--- src/rtl/booth_radix8_seq.sv ---
// Sequential radix-8 Booth multiplier: retires three multiplier bits per clock
// using a precomputed 3*MC hard multiple, with a signed/unsigned mode per operation.
module booth_radix8_seq #(
    parameter int WIDTH = 16
) (
    input  logic                 clk,
    input  logic                 rst,
    input  logic                 start,
    input  logic                 signed_mode,
    input  logic [WIDTH-1:0]     mc,
    input  logic [WIDTH-1:0]     mp,
    output logic                 busy,
    output logic                 done,
    output logic [2*WIDTH-1:0]   prod
);

    localparam int EXT = 3 * ((WIDTH + 3) / 3);
    localparam int N   = EXT / 3;
    localparam int AW  = WIDTH + 4;
    localparam int CW  = $clog2(N + 1);
    localparam int FW  = AW + EXT;

    typedef enum logic [1:0] {
        S_IDLE = 2'd0,
        S_PRE  = 2'd1,
        S_ITER = 2'd2,
        S_DONE = 2'd3
    } state_t;

    state_t             state_r;
    logic [WIDTH:0]     mce_r;
    logic [AW-1:0]      m3_r;
    logic [AW-1:0]      acc_r;
    logic [EXT-1:0]     mpr_r;
    logic               t_r;
    logic [CW-1:0]      cnt_r;

    logic [AW-1:0]      m1_s;
    logic [AW-1:0]      pp_s;
    logic [AW-1:0]      sum_s;
    logic [FW:0]        cat_s;
    logic [FW:0]        shr_s;
    logic               mp_fill_s;

    // Partial product for one Booth digit; negation stays in AW bits so -4*MC is exact.
    function automatic logic [AW-1:0] booth_pp(input logic [3:0] dig,
                                               input logic [AW-1:0] m1,
                                               input logic [AW-1:0] m3);
        logic [AW-1:0] m2;
        logic [AW-1:0] m4;
        m2 = {m1[AW-2:0], 1'b0};
        m4 = {m1[AW-3:0], 2'b00};
        case (dig)
            4'b0000, 4'b1111: booth_pp = '0;
            4'b0001, 4'b0010: booth_pp = m1;
            4'b0011, 4'b0100: booth_pp = m2;
            4'b0101, 4'b0110: booth_pp = m3;
            4'b0111:          booth_pp = m4;
            4'b1000:          booth_pp = ~m4 + {{(AW-1){1'b0}}, 1'b1};
            4'b1001, 4'b1010: booth_pp = ~m3 + {{(AW-1){1'b0}}, 1'b1};
            4'b1011, 4'b1100: booth_pp = ~m2 + {{(AW-1){1'b0}}, 1'b1};
            4'b1101, 4'b1110: booth_pp = ~m1 + {{(AW-1){1'b0}}, 1'b1};
            default:          booth_pp = '0;
        endcase
    endfunction

    // Datapath for one iteration: add the selected multiple, then arithmetic shift by 3.
    always_comb begin
        m1_s      = {{(AW-WIDTH-1){mce_r[WIDTH]}}, mce_r};
        pp_s      = booth_pp({mpr_r[2:0], t_r}, m1_s, m3_r);
        sum_s     = acc_r + pp_s;
        cat_s     = {sum_s, mpr_r, t_r};
        shr_s     = $signed(cat_s) >>> 3;
        mp_fill_s = signed_mode & mp[WIDTH-1];
    end

    // Control FSM and all datapath registers.
    always_ff @(posedge clk) begin
        if (rst) begin
            state_r <= S_IDLE;
            mce_r   <= '0;
            m3_r    <= '0;
            acc_r   <= '0;
            mpr_r   <= '0;
            t_r     <= 1'b0;
            cnt_r   <= '0;
            busy    <= 1'b0;
            done    <= 1'b0;
            prod    <= '0;
        end else begin
            case (state_r)
                S_IDLE: begin
                    done <= 1'b0;
                    if (start) begin
                        mce_r   <= signed_mode ? {mc[WIDTH-1], mc} : {1'b0, mc};
                        mpr_r   <= {{(EXT-WIDTH){mp_fill_s}}, mp};
                        t_r     <= 1'b0;
                        busy    <= 1'b1;
                        state_r <= S_PRE;
                    end else begin
                        busy    <= 1'b0;
                        state_r <= S_IDLE;
                    end
                end
                S_PRE: begin
                    m3_r    <= m1_s + {m1_s[AW-2:0], 1'b0};
                    acc_r   <= '0;
                    cnt_r   <= '0;
                    state_r <= S_ITER;
                end
                S_ITER: begin
                    acc_r <= shr_s[FW:EXT+1];
                    mpr_r <= shr_s[EXT:1];
                    t_r   <= shr_s[0];
                    cnt_r <= cnt_r + CW'(1);
                    // The final product is captured on the same edge that enters S_DONE,
                    // so prod is already valid while done is high.
                    if (cnt_r == CW'(N - 1)) begin
                        prod    <= shr_s[2*WIDTH:1];
                        done    <= 1'b1;
                        state_r <= S_DONE;
                    end else begin
                        state_r <= S_ITER;
                    end
                end
                S_DONE: begin
                    done    <= 1'b0;
                    busy    <= 1'b0;
                    state_r <= S_IDLE;
                end
                default: begin
                    done    <= 1'b0;
                    busy    <= 1'b0;
                    state_r <= S_IDLE;
                end
            endcase
        end
    end

endmodule

--- config.mk ---
export PLATFORM = ihp-sg13g2
export DESIGN_NAME = booth_radix8_seq
export DESIGN_NICKNAME = d
export VERILOG_FILES = /design/src/rtl/booth_radix8_seq.sv
export SDC_FILE = /design/constraint.sdc
export NUM_CORES = 1
export LEC_CHECK = 0
export CORE_AREA = 24 24 297 164
export CTS_CLUSTER_SIZE = 4
export DETAILED_ROUTE_END_ITERATION = 6
export DIE_AREA = 0 0 321 188
export DONT_BUFFER_PORTS = 1
export MAX_ROUTING_LAYER = Metal4
export PLACE_DENSITY_LB_ADDON = 0.1
export SETUP_SLACK_MARGIN = 0.2
export SLEW_MARGIN = 10
export SYNTH_ARGS = -nofsm -noshare
export SYNTH_HDL_FRONTEND = slang
export SYNTH_SLANG_ARGS = --single-unit
--- constraint.sdc ---
create_clock -name clk -period 2.8 [get_ports clk]
set_input_delay 0.14 -clock clk [delete_from_list [all_inputs] [get_ports clk]]
set_output_delay 0.14 -clock clk [all_outputs]
set_load 0.01 [all_outputs]
======== Word level (Yosys, flattened, before mapping) ========
Index checks and enable logic that the tools add are counted.
storage, ports and cells
  register bits after elaboration ......... 115
  latch bits .............................. 0
  RAM bits ................................ 0
  memory bits (read-only) ................. 0
  input bits .............................. 36
  output and inout port bits .............. 34
  logic and storage cells ................. 76
  memories kept ........................... 0
operators by class
  add/sub/neg operators ................... 7
  $mul .................................... 0
  div/mod/pow operators ................... 0
  magnitude comparators ................... 0
  equality and inequality tests ........... 21
  shift-type cells ........................ 0
  muxes and demuxes ....................... 15
  bitwise gates (word level) .............. 5
  reduce and logical (&&, ||, !) cells .... 18
operators with widths
  kind                                                                    number
  20-bit case mux with 9 select lines                                     1
  20-bit by 1-bit adder with 20-bit output (second input constant)        4
  20-bit NOT                                                              4
  20-bit case mux with 2 select lines                                     1
  18-bit case mux with 2 select lines                                     1
  4-bit equality test (second input constant)                             8
  20-bit adder                                                            1
  17-bit by 18-bit adder with 19-bit output                               1
  18-bit 2-to-1 mux                                                       1
  17-bit 2-to-1 mux                                                       1
  4-bit by 3-bit equality test with 1-bit output (second input constant)  4
  2-bit OR reduction                                                      8
  4-bit by 2-bit equality test with 1-bit output (second input constant)  2
  2-bit case mux with 4 select lines                                      1
  2-bit AND reduction                                                     4
  2-bit nonzero test                                                      4
  1-bit case mux with 2 select lines                                      3
  3-bit case mux with 2 select lines                                      1
  1-bit 2-to-1 mux                                                        5
  2-bit equality test (second input constant)                             2
  4-bit by 1-bit equality test with 1-bit output (second input constant)  1
  4-bit logical NOT                                                       1
  2-bit != test (second input constant)                                   2
  3-bit by 1-bit adder with 3-bit output (second input constant)          1
  4 further kinds                                                         4

======== Longest topological paths before layout ========
Gate-level depths: netlist of run 1.
  depth in word-level cells ............... 5
  depth in mapped cells ................... 20
  gate-level depth less buffers ........... 14

======== Worst setup path before layout of run 1 ========
Ideal clock, no wire load.
  kind .................................... register -> register
  from .................................... reg m3_r[0]
  to ...................................... reg acc_r[14]
  library setup time ...................... 0.119 ns
  arrival ................................. 2.333 ns
  data required time ...................... 2.681 ns
  slack ................................... 0.348 ns
  stages on the path, launching flop included .. 20
  path buffers ............................ 5
  clock period less this slack ............ 2.452 ns
  cells stage by stage .................... dfrbpq_1 buf_2 or4_1 buf_1 nor4_1 mux2_1 buf_4 and3_1 buf_1 nand4_1 and4_1 buf_2 nand2b_2 a21oi_1 a21oi_1 or4_2 mux2_1 nand3_1 mux2_1 nand2_1
on the way
  longest elaborated chain between the ends .. 5
ends and longest elaborated chain
  what                                      RTL line  RTL
  from (decl)                               32        logic [AW-1:0] m3_r;
  from (signal assigned)                    106       m3_r <= m1_s + {m1_s[AW-2:0], 1'b0};
  20-bit NOT                                60        4'b1001, 4'b1010: booth_pp = ~m3 + {{(AW-1){1'b0}}, 1'b1};
  20-bit by 1-bit adder with 20-bit output  60
  20-bit case mux with 9 select lines *     53        case (dig)
  20-bit adder *                            71        sum_s = acc_r + pp_s;
  20-bit case mux with 2 select lines *     91        case (state_r)
  to (signal assigned)                      112       acc_r <= shr_s[FW:EXT+1];
  to (decl)                                 33        logic [AW-1:0] acc_r;
Every way passes the cells marked *; elsewhere a longest branch is shown, timed or not.
A chain may end at the register's enable or synchronous reset.

======== Final worst setup path of run 1 ========
  from .................................... reg mpr_r[0]
  to ...................................... reg prod[20]
on the way
  longest elaborated chain between the ends .. 4
  elaborated cells between the ends (all ways) .. 25
  classes of those cells .................. add/sub (1); eq/ne (15); mux (1); reduce/logical (8)
ends and longest elaborated chain
  what                                         RTL line  RTL
  from (decl)                                  34        logic [EXT-1:0] mpr_r;
  from (signal assigned)                       96        mpr_r <= {{(EXT-WIDTH){mp_fill_s}}, mp};
  from (signal assigned)                       113       mpr_r <= shr_s[EXT:1];
  4-bit equality test (tied with other cells)  53
  2-bit OR reduction                           53
  20-bit case mux with 9 select lines *        53
  20-bit adder *                               71
  to (signal assigned)                         119       prod <= shr_s[2*WIDTH:1];
  to (decl)                                    14        output logic [2*WIDTH-1:0] prod
Marked as above.

==> results of run 1 <==
[kinds of logic (layout without fill, tap and decap cells)]
logic type	count (synthesis)	in the layout	share of synthesized area
AOI/OAI and AO/OA	277	277	0.1692
xor gates and xnor gates	60	60	0.05376
buffers and inverters	169	367	0.08064
DFF	111	111	0.3356
muxes	39	39	0.04491
other	1	111	0.0004480
and+or+nand+nor	599	599	0.3154
[per-stage QoR]
step           std cells  power, W
2_1_floorplan       1366  0.002896
3_3_place_gp        1379  0.003061
3_5_place_dp        1379  0.003071
4_1_cts             1510  0.004532
5_1_grt             1564  0.004769
6_report            1564  0.004594
[repair_timing]
item	4_1_cts	5_1_grt
pin swaps	14	60
endpoints found under the setup margin	14	32
resized for setup	21	50
setup buffers	40	50
hold buffers	73	0
endpoints found under the hold margin	88	0
[critical path: stages, from the launching register on]
cell and delay [ns]:
sg13g2_dfrbpq_2 0.21, sg13g2_xor2_1 0.13, sg13g2_buf_2 0.13, sg13g2_buf_1 0.12
sg13g2_and2_2 0.14, sg13g2_a22oi_1 0.09, sg13g2_and3_1 0.18, sg13g2_nand3_1 0.13
sg13g2_buf_1 0.10, sg13g2_buf_1 0.06, sg13g2_buf_1 0.06, sg13g2_buf_1 0.06
sg13g2_buf_1 0.06, sg13g2_buf_1 0.06, sg13g2_buf_1 0.06, sg13g2_buf_1 0.06
sg13g2_buf_1 0.06, sg13g2_buf_1 0.07, sg13g2_buf_1 0.07, sg13g2_buf_1 0.06
sg13g2_buf_1 0.06, sg13g2_buf_2 0.08, sg13g2_a21oi_2 0.06, sg13g2_xor2_1 0.17
sg13g2_nand2_2 0.09, sg13g2_a21oi_1 0.07
[placed cells by master, fill, tap and decap left out, types with 14 or more instances in the layout]
master	Yosys	final
sg13g2_nand4_1	20	20
sg13g2_nand3_1	59	59
sg13g2_nor2b_1	26	26
sg13g2_a221oi_1	18	18
sg13g2_dlygate4sd3_1	0	73
sg13g2_a21o_1	14	14
sg13g2_nand2b_1	29	28
sg13g2_nor3_1	54	50
sg13g2_tiehi	1	111
sg13g2_xor2_1	14	14
sg13g2_a21oi_1	116	112
sg13g2_buf_2	21	39
sg13g2_a22oi_1	45	45
sg13g2_mux2_1	38	36
sg13g2_buf_16	0	16
sg13g2_xnor2_1	46	46
sg13g2_nand2_1	176	171
sg13g2_o21ai_1	84	84
sg13g2_dfrbpq_1	111	104
sg13g2_and2_1	28	25
sg13g2_buf_1	101	193
sg13g2_nor2_1	147	144
sg13g2_inv_1	36	36
[power by group]
part / internal [W] / switching [W] / total (W)
sequential: 0.00223 / 0.0000537 / 0.00229
clock: 0.000858 / 0.000503 / 0.00136
combinational: 0.000413 / 0.000532 / 0.000945
[state kept, by name (all words and copies together), names as in the netlist]
register and count:
busy 1, m3_r 19, acc_r 17, done 1, mce_r 17, cnt_r 3
prod 32, t_r 1, mpr_r 18, state_r 2
[path summary, 6_finish.rpt]
path         cells after the start       from   endpoint  slack [ns]
max                             25   mpr_r[0]   prod[20]        0.22
min reg2reg                      2  acc_r[15]  acc_r[15]        0.33
min                              1        rst   m3_r[16]       -0.07
max reg2reg                     25   mpr_r[0]   prod[20]        0.22
[per-layer routing]
layer / part of all wire / wire [um] / up-vias / GRT usage
Metal1: - / - / 4878 / -
Metal2: 0.47 / 19530 / 4298 / 0.1916
Metal3: 0.50 / 20610 / 244 / 0.1620
Metal4: 0.031 / 1267 / 0 / 0.0009805
Metal5: 0 / 0 / - / -
[layout make-up]
type                    count  area share
flip-flops and latches    111      0.2737
clock inverters             1   0.0002733
tie cells                 111     0.04045
multi-input cells         975      0.4822
repair buffers            313      0.1556
inverters                  36     0.01011
clock buffers              17     0.03763
==> metrics.log, run 1 <==
[metrics] standard-cell rows: 36
[metrics] per-cell routed wire length: 26.48 um
[metrics] endpoint class of the critical path: flip-flop
[metrics] number of warning messages in the yosys log: 1
[metrics] leakage power: 1167 nW
[metrics] pins over their fanout limit: 1
[metrics] largest net degree at the start of global routing: 84
[metrics] Unique masters post-synth: 37
[metrics] cells taking the most area after synthesis: sg13g2_dfrbpq_1, sg13g2_nand2_1, sg13g2_nor2_1
[metrics] Post-Place Setup Slack: -0.03158 ns
[metrics] count of endpoints failing hold in the final timing report: 27
[metrics] root cell of the clock tree: sg13g2_buf_8
[metrics] via count: 9420
[metrics] Max Clock Skew: 0.003703 ns
[metrics] failing checks: negative hold slack, max-fanout violations
[metrics] slew at the pin closest to its max-slew limit: 0.5189 ns
[metrics] count of unresolved DRC violations after routing: 0
[metrics] Fillers: 2180
[metrics] most repeated cell in the gate-level netlist after synthesis: sg13g2_nand2_1
[metrics] clock latency on the worst-skew pair: 0.31 ns
[metrics] detailed-route vias per instance: 6.023
[metrics] Layout Utilization: 0.5368
[metrics] Tapcell Cnt: 0
[metrics] worst min path class: primary input to flip-flop
[metrics] Final WS setup: 0.2173 ns
[metrics] gate count after technology mapping: 1256
[metrics] post-layout min period: 2.583 ns
[metrics] die extent in x: 321 um
[metrics] summed area of non-filler cells in the final layout: 0.01991 mm2
[metrics] Placed Area: 0.01697 mm2
[metrics] critical path fanouts, max: 5
[metrics] maximum number of buffers from clock root to sink: 2
[metrics] number of sinks driven by the clock tree: 111
[metrics] Final setup violation count: 0
[metrics] multi-input combinational cell area: 0.009604 mm2
[metrics] Synth area leader: sg13g2_dfrbpq_1
[metrics] wire length of the first global-routing pass: 62940 um
[metrics] overall overflow remaining after global route: 0
[metrics] routability-driven placement congestion ratio: 0.6491
[metrics] CTS H-tree depth: 4
[metrics] total wirelength of the detailed-routed design: 41410 um
[metrics] antenna diode count: 0
[metrics] area overhead of the layout relative to synthesis: 22.91%
[metrics] Post-Route Hold Slack: -0.07059 ns
[metrics] global router's overall resource usage: 0.1216
[metrics] dpl hpwl: 30910 um
[metrics] kind of launch point of the worst setup path: flip-flop
[metrics] Power per Cell Area: 230.7 mW/mm2
[metrics] Yosys top cell area share: 0.3356
[metrics] pins over their slew limit: 0
[metrics] number of iterations in the first detailed-routing pass: 4
[metrics] number of antenna violations at the first check in global routing: 0
[metrics] share of post-route cells with drive strength above 1: 0.07161
[metrics] number of I/O pins: 70
[metrics] arrival time of the worst setup path: 2.77 ns
[metrics] mean instance size in the synthesized netlist: 12.90 um2
[metrics] initial detailed-routing violation count: 574
[metrics] Register Area: 0.005450 mm2
[metrics] Inserted Clock Buffers: 17
[metrics] TritonCTS clock tree: done
[metrics] final worst-path cycle share: 0.9224
[metrics] area enclosed by the die boundary: 0.06035 mm2
[metrics] count of state elements after synthesis: 111
[metrics] required time of the worst setup path: 2.98 ns
[metrics] Most used DFF post-synth: sg13g2_dfrbpq_1
[metrics] Final ANT Viol Nets: 0
[metrics] Clk pin slew, worst setup/hold paths: 0.03 ns
[metrics] ranking of synthesized cells by instance count: sg13g2_nand2_1, sg13g2_nor2_1, sg13g2_a21oi_1
[metrics] post-synth design cell area: 0.01620 mm2
[metrics] maxcap violations: 0
[metrics] summed negative setup slack over all endpoints: 0 ns
[metrics] vertical die dimension: 188 um
[metrics] fin nets: 1601
[metrics] setup repair after global routing missed its margin: true
[metrics] max frequency: 387.2 MHz
[metrics] vias in the first global route: 9328
[metrics] run status: finished with violations
[metrics] CORE AREA: 0.03710 mm2
[metrics] input/output buffers: 0
[metrics] IR drop worst, VDD: 10820 uV
[metrics] initial standard-cell utilization of the core: 0.4367
[metrics] Rel. slew slack: 0.7930
[metrics] sequential element share of the synthesized area: 0.3356
[metrics] category of the most critical setup path: flip-flop to flip-flop
(Power assumes the default switching activity.)
==> inputs of run 2 (changes only) <==
--- a/config.mk
+++ b/config.mk
@@ -6,6 +6,7 @@
 export NUM_CORES = 1
 export LEC_CHECK = 0
 export CORE_AREA = 24 24 297 164
+export CTS_BUF_LIST = sg13g2_buf_16
 export CTS_CLUSTER_SIZE = 4
 export DETAILED_ROUTE_END_ITERATION = 6
 export DIE_AREA = 0 0 321 188
==> metrics.log, run 2 (synthesis gave the netlist of run 1 again) <==
[metrics] vertical die dimension: 188 um (unchanged)
[metrics] CORE AREA: 0.03710 mm2 (unchanged)
[metrics] FF-to-FF Start: mpr_r[0]
[metrics] top library cells by usage in the layout, fill and taps aside: sg13g2_buf_1, sg13g2_nand2_1, sg13g2_nor2_1
[metrics] die extent in x: 321 um (unchanged)
[metrics] area overhead of the layout relative to synthesis: 16.01%
[metrics] TritonCTS clock tree: done
[metrics] worst min path class: primary input to flip-flop
[metrics] Pint: 0.003481 W (-0.68%)
[metrics] leakage power: 1213 nW (+3.9%)
[metrics] part of the power in the clock network: 0.302 (+0.006)
[metrics] slew at the pin closest to its max-slew limit: 0.5226 ns (+0.003661 ns)
[metrics] largest net degree at the start of global routing: 94 (+12%)
[metrics] fraction of power spent switching nets: 0.2348 (-0.001998)
[metrics] input/output buffers: 0 (unchanged)
[metrics] global router's overall resource usage: 0.1178 (-0.003767)
[metrics] switching power summed over all nets: 0.001069 W (-1.8%)
[metrics] power after layout: 0.004551 W (-0.93%)
[metrics] failing checks: negative hold slack, max-fanout violations
[metrics] maximum number of buffers from clock root to sink: 2 (unchanged)
[metrics] category of the most critical setup path: flip-flop to flip-flop
[metrics] total wirelength of the detailed-routed design: 40430 um (-2.4%)
[metrics] summed negative setup slack over all endpoints: 0 ns (unchanged)
[metrics] cell type of the slowest stage on the worst timing path: sg13g2_dfrbpq_2
[metrics] sequential share of power: 0.503 (+0.005)
[metrics] reg2reg path depth: 20 (-20%)
[metrics] share of post-route cells with drive strength above 1: 0.07971 (+0.008094)
[metrics] number of sinks driven by the clock tree: 111 (unchanged)
[metrics] Max Clock Skew: 0.003728 ns (+0.00002495 ns)
[metrics] per-cell routed wire length: 27.08 um (+2.3%)
[metrics] number of flip-flops under the largest register name: 32 (unchanged)
[metrics] wire length of the first global-routing pass: 60800 um (-3.4%)
[metrics] required time of the worst setup path: 2.90 ns (-0.08 ns)
[metrics] final worst-path cycle share: 0.9459 (+0.02347)
[metrics] number of I/O pins: 70 (unchanged)
[metrics] arrival time of the worst setup path: 2.75 ns (-0.02 ns)
[metrics] overall overflow remaining after global route: 0 (unchanged)
[metrics] worst r2r dst: acc_r[15]
[metrics] Power per Cell Area: 242.1 mW/mm2 (+5.0%)
[metrics] maxcap violations: 0 (unchanged)
[metrics] Register-to-Register Setup Slack: 0.15 ns (-0.07 ns)
[metrics] routability-driven placement congestion ratio: 0.6491 (unchanged)
[metrics] detailed-route vias per instance: 6.150 (+2.1%)
[metrics] Top cell by count, worst path: sg13g2_buf_1
[metrics] registers with the highest flip-flop counts: prod: 32 flops, m3_r: 19 flops, mpr_r: 18 flops
[metrics] standard-cell rows: 36 (unchanged)
[metrics] Worst path top cell family by delay: simple AND/OR/NAND/NOR gates
[metrics] number of antenna violations at the first check in global routing: 0 (unchanged)
[metrics] post-layout min period: 2.648 ns (+0.06573 ns)
[metrics] endpoint class of the critical path: flip-flop
[metrics] launch point of the worst hold path: rst
[metrics] clock latency on the worst-skew pair: 0.22 ns (-0.09 ns)
[metrics] Post-Route Hold Slack: -0.004386 ns (+0.06620 ns)
[metrics] WP buf/inv: 7 (-9)
[metrics] pins over their fanout limit: 1 (unchanged)
[metrics] Post-Place Setup Slack: -0.03158 ns (unchanged)
[metrics] via count: 9182 (-2.5%)
[metrics] Tapcell Cnt: 0 (unchanged)
[metrics] Hold Path Stages: 1 (unchanged)
[metrics] combinational share of power: 0.196 (-0.010)
[metrics] setup repair after global routing missed its margin: true
[metrics] Rel. slew slack: 0.7916 (-0.001460)
[metrics] count of unresolved DRC violations after routing: 0 (unchanged)
[metrics] root cell of the clock tree: sg13g2_buf_16
[metrics] CTS H-tree depth: 4 (unchanged)
[metrics] dpl hpwl: 30910 um (unchanged)
[metrics] run status: finished with violations
[metrics] Inserted Clock Buffers: 17 (unchanged)
[metrics] fin nets: 1530 (-4.4%)
[metrics] pins over their slew limit: 0 (unchanged)
[metrics] longest individual stage delay on the worst path: 0.21 ns (about the same)
[metrics] Clk pin slew, worst setup/hold paths: 0.03 ns (about the same)
[metrics] most frequent standard cell in the layout excluding fill and tap cells: sg13g2_buf_1
[metrics] Final WS setup: 0.1516 ns (-0.06572 ns)
[metrics] critical path fanouts, max: 5 (unchanged)
[metrics] kind of launch point of the worst setup path: flip-flop
[metrics] area enclosed by the die boundary: 0.06035 mm2 (unchanged)
[metrics] count of endpoints failing hold in the final timing report: 3 (-89%)
[metrics] Final setup violation count: 0 (unchanged)
[metrics] vias in the first global route: 8974 (-3.8%)
[metrics] initial detailed-routing violation count: 478 (-17%)
[metrics] max frequency: 377.6 MHz (-2.5%)
[metrics] critical-path cell list: buf_1 -> xnor2_1 -> buf_2 -> o21ai_1 -> buf_1 -> a221oi_1 -> buf_2 -> buf_1 -> a21o_1 -> nand4_1 -> buf_2 -> or2_1 -> a21o_1 -> or4_1 -> a22oi_1 -> or4_2 -> buf_1 -> mux2_1 -> or3_1 -> nand3_1
[metrics] Reg with most FFs: prod
[metrics] IR drop worst, VDD: 6903 uV (-36%)
[metrics] endpoint of the worst hold-timing path: mpr_r[8]
[metrics] initial standard-cell utilization of the core: 0.4367 (unchanged)
[metrics] number of iterations in the first detailed-routing pass: 5 (+1)
[metrics] Final ANT Viol Nets: 0 (unchanged)
[metrics] antenna diode count: 0 (unchanged)
==> run 2: worst max-delay path by stage <==
| stage | startpoint | endpoint | cells after the start |
|---|---|---|---|
| 3_3_place_gp | mpr_r[0] | acc_r[13] | 16 |
| 4_1_cts | mpr_r[0] | acc_r[14] | 17 |
| 3_5_place_dp | mpr_r[0] | acc_r[13] | 16 |
| 6_report | mpr_r[0] | acc_r[15] | 20 |
| 2_1_floorplan | m3_r[0] | acc_r[14] | 19 |
| 5_1_grt | mpr_r[2] | acc_r[18] | 18 |
==> run 2: through the flow <==
stage | std cells | area [um2] | util
floorplan | 1366 | 17000 | -
global placement | 1379 | 16970 | 0.4574
detailed placement | 1379 | 16970 | 0.4574
CTS | 1437 | 18130 | 0.4888
global route | 1493 | 18800 | 0.5067
finish | 1493 | 18800 | 0.5067
==> run 2: worst register-to-register path: stages, from the launching register on <==
cell             delay, ns
sg13g2_dfrbpq_2       0.21
sg13g2_buf_1          0.08
sg13g2_xnor2_1        0.11
sg13g2_buf_2          0.12
sg13g2_o21ai_1        0.11
sg13g2_buf_1          0.09
sg13g2_a221oi_1       0.13
sg13g2_buf_2          0.12
sg13g2_buf_1          0.08
sg13g2_a21o_1         0.11
sg13g2_nand4_1        0.13
sg13g2_buf_2          0.13
sg13g2_or2_1          0.13
sg13g2_a21o_1         0.13
sg13g2_or4_1          0.16
sg13g2_a22oi_1        0.13
sg13g2_or4_2          0.15
sg13g2_buf_1          0.08
sg13g2_mux2_1         0.17
sg13g2_or3_1          0.13
sg13g2_nand3_1        0.04
==> run 2: routing by layer <==
metal / track usage / vias to the layer above / routed length, um
Metal5: - / - / 0
Metal4: 0.0001401 / 0 / 1310
Metal3: 0.1589 / 238 / 20340
Metal2: 0.1841 / 4212 / 18780
Metal1: - / 4732 / -
==> run 2: power groups by stage <==
| stage | sequential [W] | combinational [W] | clock (W) |
|---|---|---|---|
| 5_1_grt | 0.00229 | 0.000980 | 0.00146 |
| 3_5_place_dp | 0.00230 | 0.000767 | 0 |
| 2_1_floorplan | 0.00227 | 0.000628 | 0 |
| 6_report | 0.00229 | 0.000890 | 0.00137 |
| 4_1_cts | 0.00229 | 0.000816 | 0.00140 |
| 3_3_place_gp | 0.00230 | 0.000759 | 0 |
==> run 2: area by class of cell <==
cell class | count | area [um2]
multi-input combinational | 975 | 9620
inverter | 36 | 201.4
clock buffer | 17 | 771.1
tie | 111 | 805.6
fill | 2252 | 18300
timing repair buffer | 242 | 1943
clock inverter | 1 | 5.443
sequential | 111 | 5450
==> run 2: repair_timing <==
item                                    4_1_cts  5_1_grt
hold buffers                                  1        0
resized for setup                            23       57
endpoints found under the hold margin        13        0
setup buffers                                39       54
endpoints found under the setup margin       14       28
pin swaps                                    14       61
==> inputs of run 3 (changes only) <==
--- a/config.mk
+++ b/config.mk
@@ -5,11 +5,11 @@
 export SDC_FILE = /design/constraint.sdc
 export NUM_CORES = 1
 export LEC_CHECK = 0
-export CORE_AREA = 24 24 297 164
+export CORE_AREA = 24 24 354 193
 export CTS_BUF_LIST = sg13g2_buf_16
 export CTS_CLUSTER_SIZE = 4
 export DETAILED_ROUTE_END_ITERATION = 6
-export DIE_AREA = 0 0 321 188
+export DIE_AREA = 0 0 378 217
 export DONT_BUFFER_PORTS = 1
 export MAX_ROUTING_LAYER = Metal4
 export PLACE_DENSITY_LB_ADDON = 0.1
==> metrics.log, run 3 (synthesis gave the netlist of run 1 again) <==
[metrics] number of sinks driven by the clock tree: 111 (unchanged)
[metrics] TritonCTS clock tree: done
[metrics] switching power summed over all nets: 0.001120 W (+4.8%)
[metrics] total wirelength of the detailed-routed design: 47050 um (+16%)
[metrics] detailed-route vias per instance: 5.883 (-4.3%)
[metrics] number of I/O pins: 70 (unchanged)
[metrics] Pint: 0.003542 W (+1.8%)
[metrics] die extent in x: 378 um (+18%)
[metrics] Crit. path cell count: 28 (+40%)
[metrics] per-cell routed wire length: 29.80 um (+10%)
[metrics] Global Route Metal4 Usage: 0.001077 (+0.0009365)
[metrics] Metal2 capacity usage during global routing: 0.1363 (-0.04780)
[metrics] CTS H-tree depth: 4 (unchanged)
[metrics] reg2reg path depth: 28 (+40%)
[metrics] routability-driven placement congestion ratio: 0.5978 (-7.9%)
[metrics] wire length of the first global-routing pass: 69700 um (+15%)
[metrics] category of the most critical setup path: flip-flop to flip-flop
[metrics] input/output buffers: 0 (unchanged)
[metrics] Final ANT Viol Nets: 0 (unchanged)
[metrics] vertical die dimension: 217 um (+15%)
[metrics] leakage power: 2249 nW (+85%)
[metrics] fraction of power spent switching nets: 0.2402 (+0.005352)
[metrics] Metal3 Track Usage GR: 0.1576 (-0.001301)
[metrics] global router's overall resource usage: 0.1030 (-0.01487)
[metrics] count of unresolved DRC violations after routing: 0 (unchanged)
[metrics] setup repair after global routing missed its margin: true
[metrics] max frequency: 358.5 MHz (-5.1%)
[metrics] WP buf/inv: 19 (+12)
[metrics] share of post-route cells with drive strength above 1: 0.09816 (+0.01846)
[metrics] run status: finished with violations
[metrics] number of iterations in the first detailed-routing pass: 5 (unchanged)
[metrics] IR drop worst, VDD: 26680 uV (+290%)
[metrics] final worst-path cycle share: 0.9963 (+0.05043)
[metrics] vias in the first global route: 9851 (+9.8%)
[metrics] longest individual stage delay on the worst path: 0.24 ns (+0.03 ns)
[metrics] Final setup violation count: 0 (unchanged)
[metrics] failing checks: negative hold slack, max-fanout violations
[metrics] count of endpoints failing hold in the final timing report: 29 (+26)
[metrics] power after layout: 0.004665 W (+2.5%)
[metrics] Register-to-Register Setup Slack: 0.01 ns (-0.14 ns)
[metrics] Inserted Clock Buffers: 17 (unchanged)
[metrics] root cell of the clock tree: sg13g2_buf_16
[metrics] critical path fanouts, max: 5 (unchanged)
[metrics] part of the power in the clock network: 0.298 (-0.004)
[metrics] arrival time of the worst setup path: 2.89 ns (+0.14 ns)
[metrics] Top cell by count, worst path: sg13g2_buf_1
[metrics] kind of launch point of the worst setup path: flip-flop
[metrics] standard-cell rows: 44 (+22%)
[metrics] maxcap violations: 0 (unchanged)
[metrics] Clk pin slew, worst setup/hold paths: 0.03 ns (about the same)
[metrics] clock latency on the worst-skew pair: 0.24 ns (+0.02 ns)
[metrics] CORE AREA: 0.05485 mm2 (+48%)
[metrics] fin nets: 1616 (+5.6%)
[metrics] layer with the highest usage: Metal3
[metrics] registers with the highest flip-flop counts: prod: 32 flops, m3_r: 19 flops, mpr_r: 18 flops
[metrics] dpl hpwl: 37380 um (+21%)
[metrics] initial standard-cell utilization of the core: 0.2954 (-0.1413)
[metrics] Tapcell Cnt: 0 (unchanged)
[metrics] cell type of the slowest stage on the worst timing path: sg13g2_a221oi_1
[metrics] post-layout min period: 2.790 ns (+0.1412 ns)
[metrics] slew at the pin closest to its max-slew limit: 0.5515 ns (+0.02891 ns)
[metrics] Max Clock Skew: 0.02117 ns (+0.01744 ns)
[metrics] required time of the worst setup path: 2.90 ns (about the same)
[metrics] area overhead of the layout relative to synthesis: 22.52%
[metrics] initial detailed-routing violation count: 361 (-24%)
[metrics] Reg with most FFs: prod
[metrics] area enclosed by the die boundary: 0.08203 mm2 (+36%)
[metrics] maximum number of buffers from clock root to sink: 2 (unchanged)
[metrics] Fillers: 3717 (+65%)
[metrics] pins over their fanout limit: 1 (unchanged)
[metrics] Worst path top cell family by delay: buffers and inverters
[metrics] combinational share of power: 0.212 (+0.016)
[metrics] origin of the worst setup path: mpr_r[0]
[metrics] number of flip-flops under the largest register name: 32 (unchanged)
[metrics] endpoint class of the critical path: flip-flop
[metrics] Rel. slew slack: 0.7801 (-0.01153)
[metrics] FF-to-FF Start: mpr_r[0]
[metrics] top library cells by usage in the layout, fill and taps aside: sg13g2_buf_1, sg13g2_nand2_1, sg13g2_nor2_1
[metrics] overall overflow remaining after global route: 0 (unchanged)
[metrics] Post-Route Hold Slack: -0.02285 ns (-0.01846 ns)
[metrics] pins over their slew limit: 0 (unchanged)
[metrics] number of antenna violations at the first check in global routing: 0 (unchanged)
[metrics] most frequent standard cell in the layout excluding fill and tap cells: sg13g2_buf_1
[metrics] via count: 9289 (+1.2%)
[metrics] worst min path class: primary input to flip-flop
[metrics] worst r2r dst: acc_r[2]
[metrics] antenna diode count: 0 (unchanged)
[metrics] sequential share of power: 0.490 (-0.013)
[metrics] largest net degree at the start of global routing: 86 (-8.5%)
[metrics] Power per Cell Area: 235.0 mW/mm2 (-2.9%)
[metrics] Critical Path End: acc_r[2]
## run 3: power by group through the flow
stage / sequential (W) / combinational (W) / clock [W]
floorplan: 0.00227 / 0.000628 / 0
detailed placement: 0.00230 / 0.000865 / 0
global route: 0.00229 / 0.00109 / 0.00148
global placement: 0.00230 / 0.000867 / 0
CTS: 0.00229 / 0.000916 / 0.00142
finish: 0.00229 / 0.000991 / 0.00139
## run 3: routing by layer
metal,routed length (um),vias up,part of all wire
Metal1,-,4906,-
Metal2,19440,4253,0.41
Metal3,26950,130,0.57
Metal4,659,0,0.014
Metal5,0,-,0
## run 3: how the worst min path moves through the flow
stage,startpoint,to,slack (ns),cells past startpoint
2_1_floorplan,mc[0],mce_r[0],0.25,2
3_3_place_gp,rst,prod[23],0.24,1
3_5_place_dp,rst,prod[23],0.24,1
4_1_cts,mc[14],mce_r[14],0.002,2
5_1_grt,rst,mce_r[11],0.005,1
6_report,rst,m3_r[12],-0.02,1
## run 3: area by class of cell
| type | count | area [um2] | share of cell area |
|---|---|---|---|
| Clock inverter | 1 | 5.443 | 0.0002742 |
| Clock buffer | 17 | 771.1 | 0.03884 |
| Multi-Input combinational cell | 975 | 9649 | 0.4861 |
| Timing Repair Buffer | 328 | 2977 | 0.1500 |
| Tie cell | 111 | 805.6 | 0.04058 |
| Sequential cell | 111 | 5447 | 0.2744 |
| Inverter | 36 | 196.0 | 0.009871 |
## run 3: timing repair
action,4_1_cts,5_1_grt
setup buffers,26,43
hold buffers,12,5
pin swaps,37,66
hold endpoints to repair,31,5
resized for setup,27,76
setup endpoints to repair,17,29
## run 3: through the flow
step | setup TNS, ns | instances | util | instance area [um2] | setup slack, ns
finish | 0 | 1579 | 0.3619 | 19850 | 0.01036
global route | -1.157 | 1579 | 0.3619 | 19850 | -0.1619
CTS | 0 | 1528 | 0.3478 | 19070 | 0.08361
detailed placement | -0.4049 | 1472 | 0.3244 | 17790 | -0.07783
global placement | -0.1959 | 1472 | 0.3244 | 17790 | -0.05564
floorplan | 0 | 1366 | - | 17000 | 0.3476
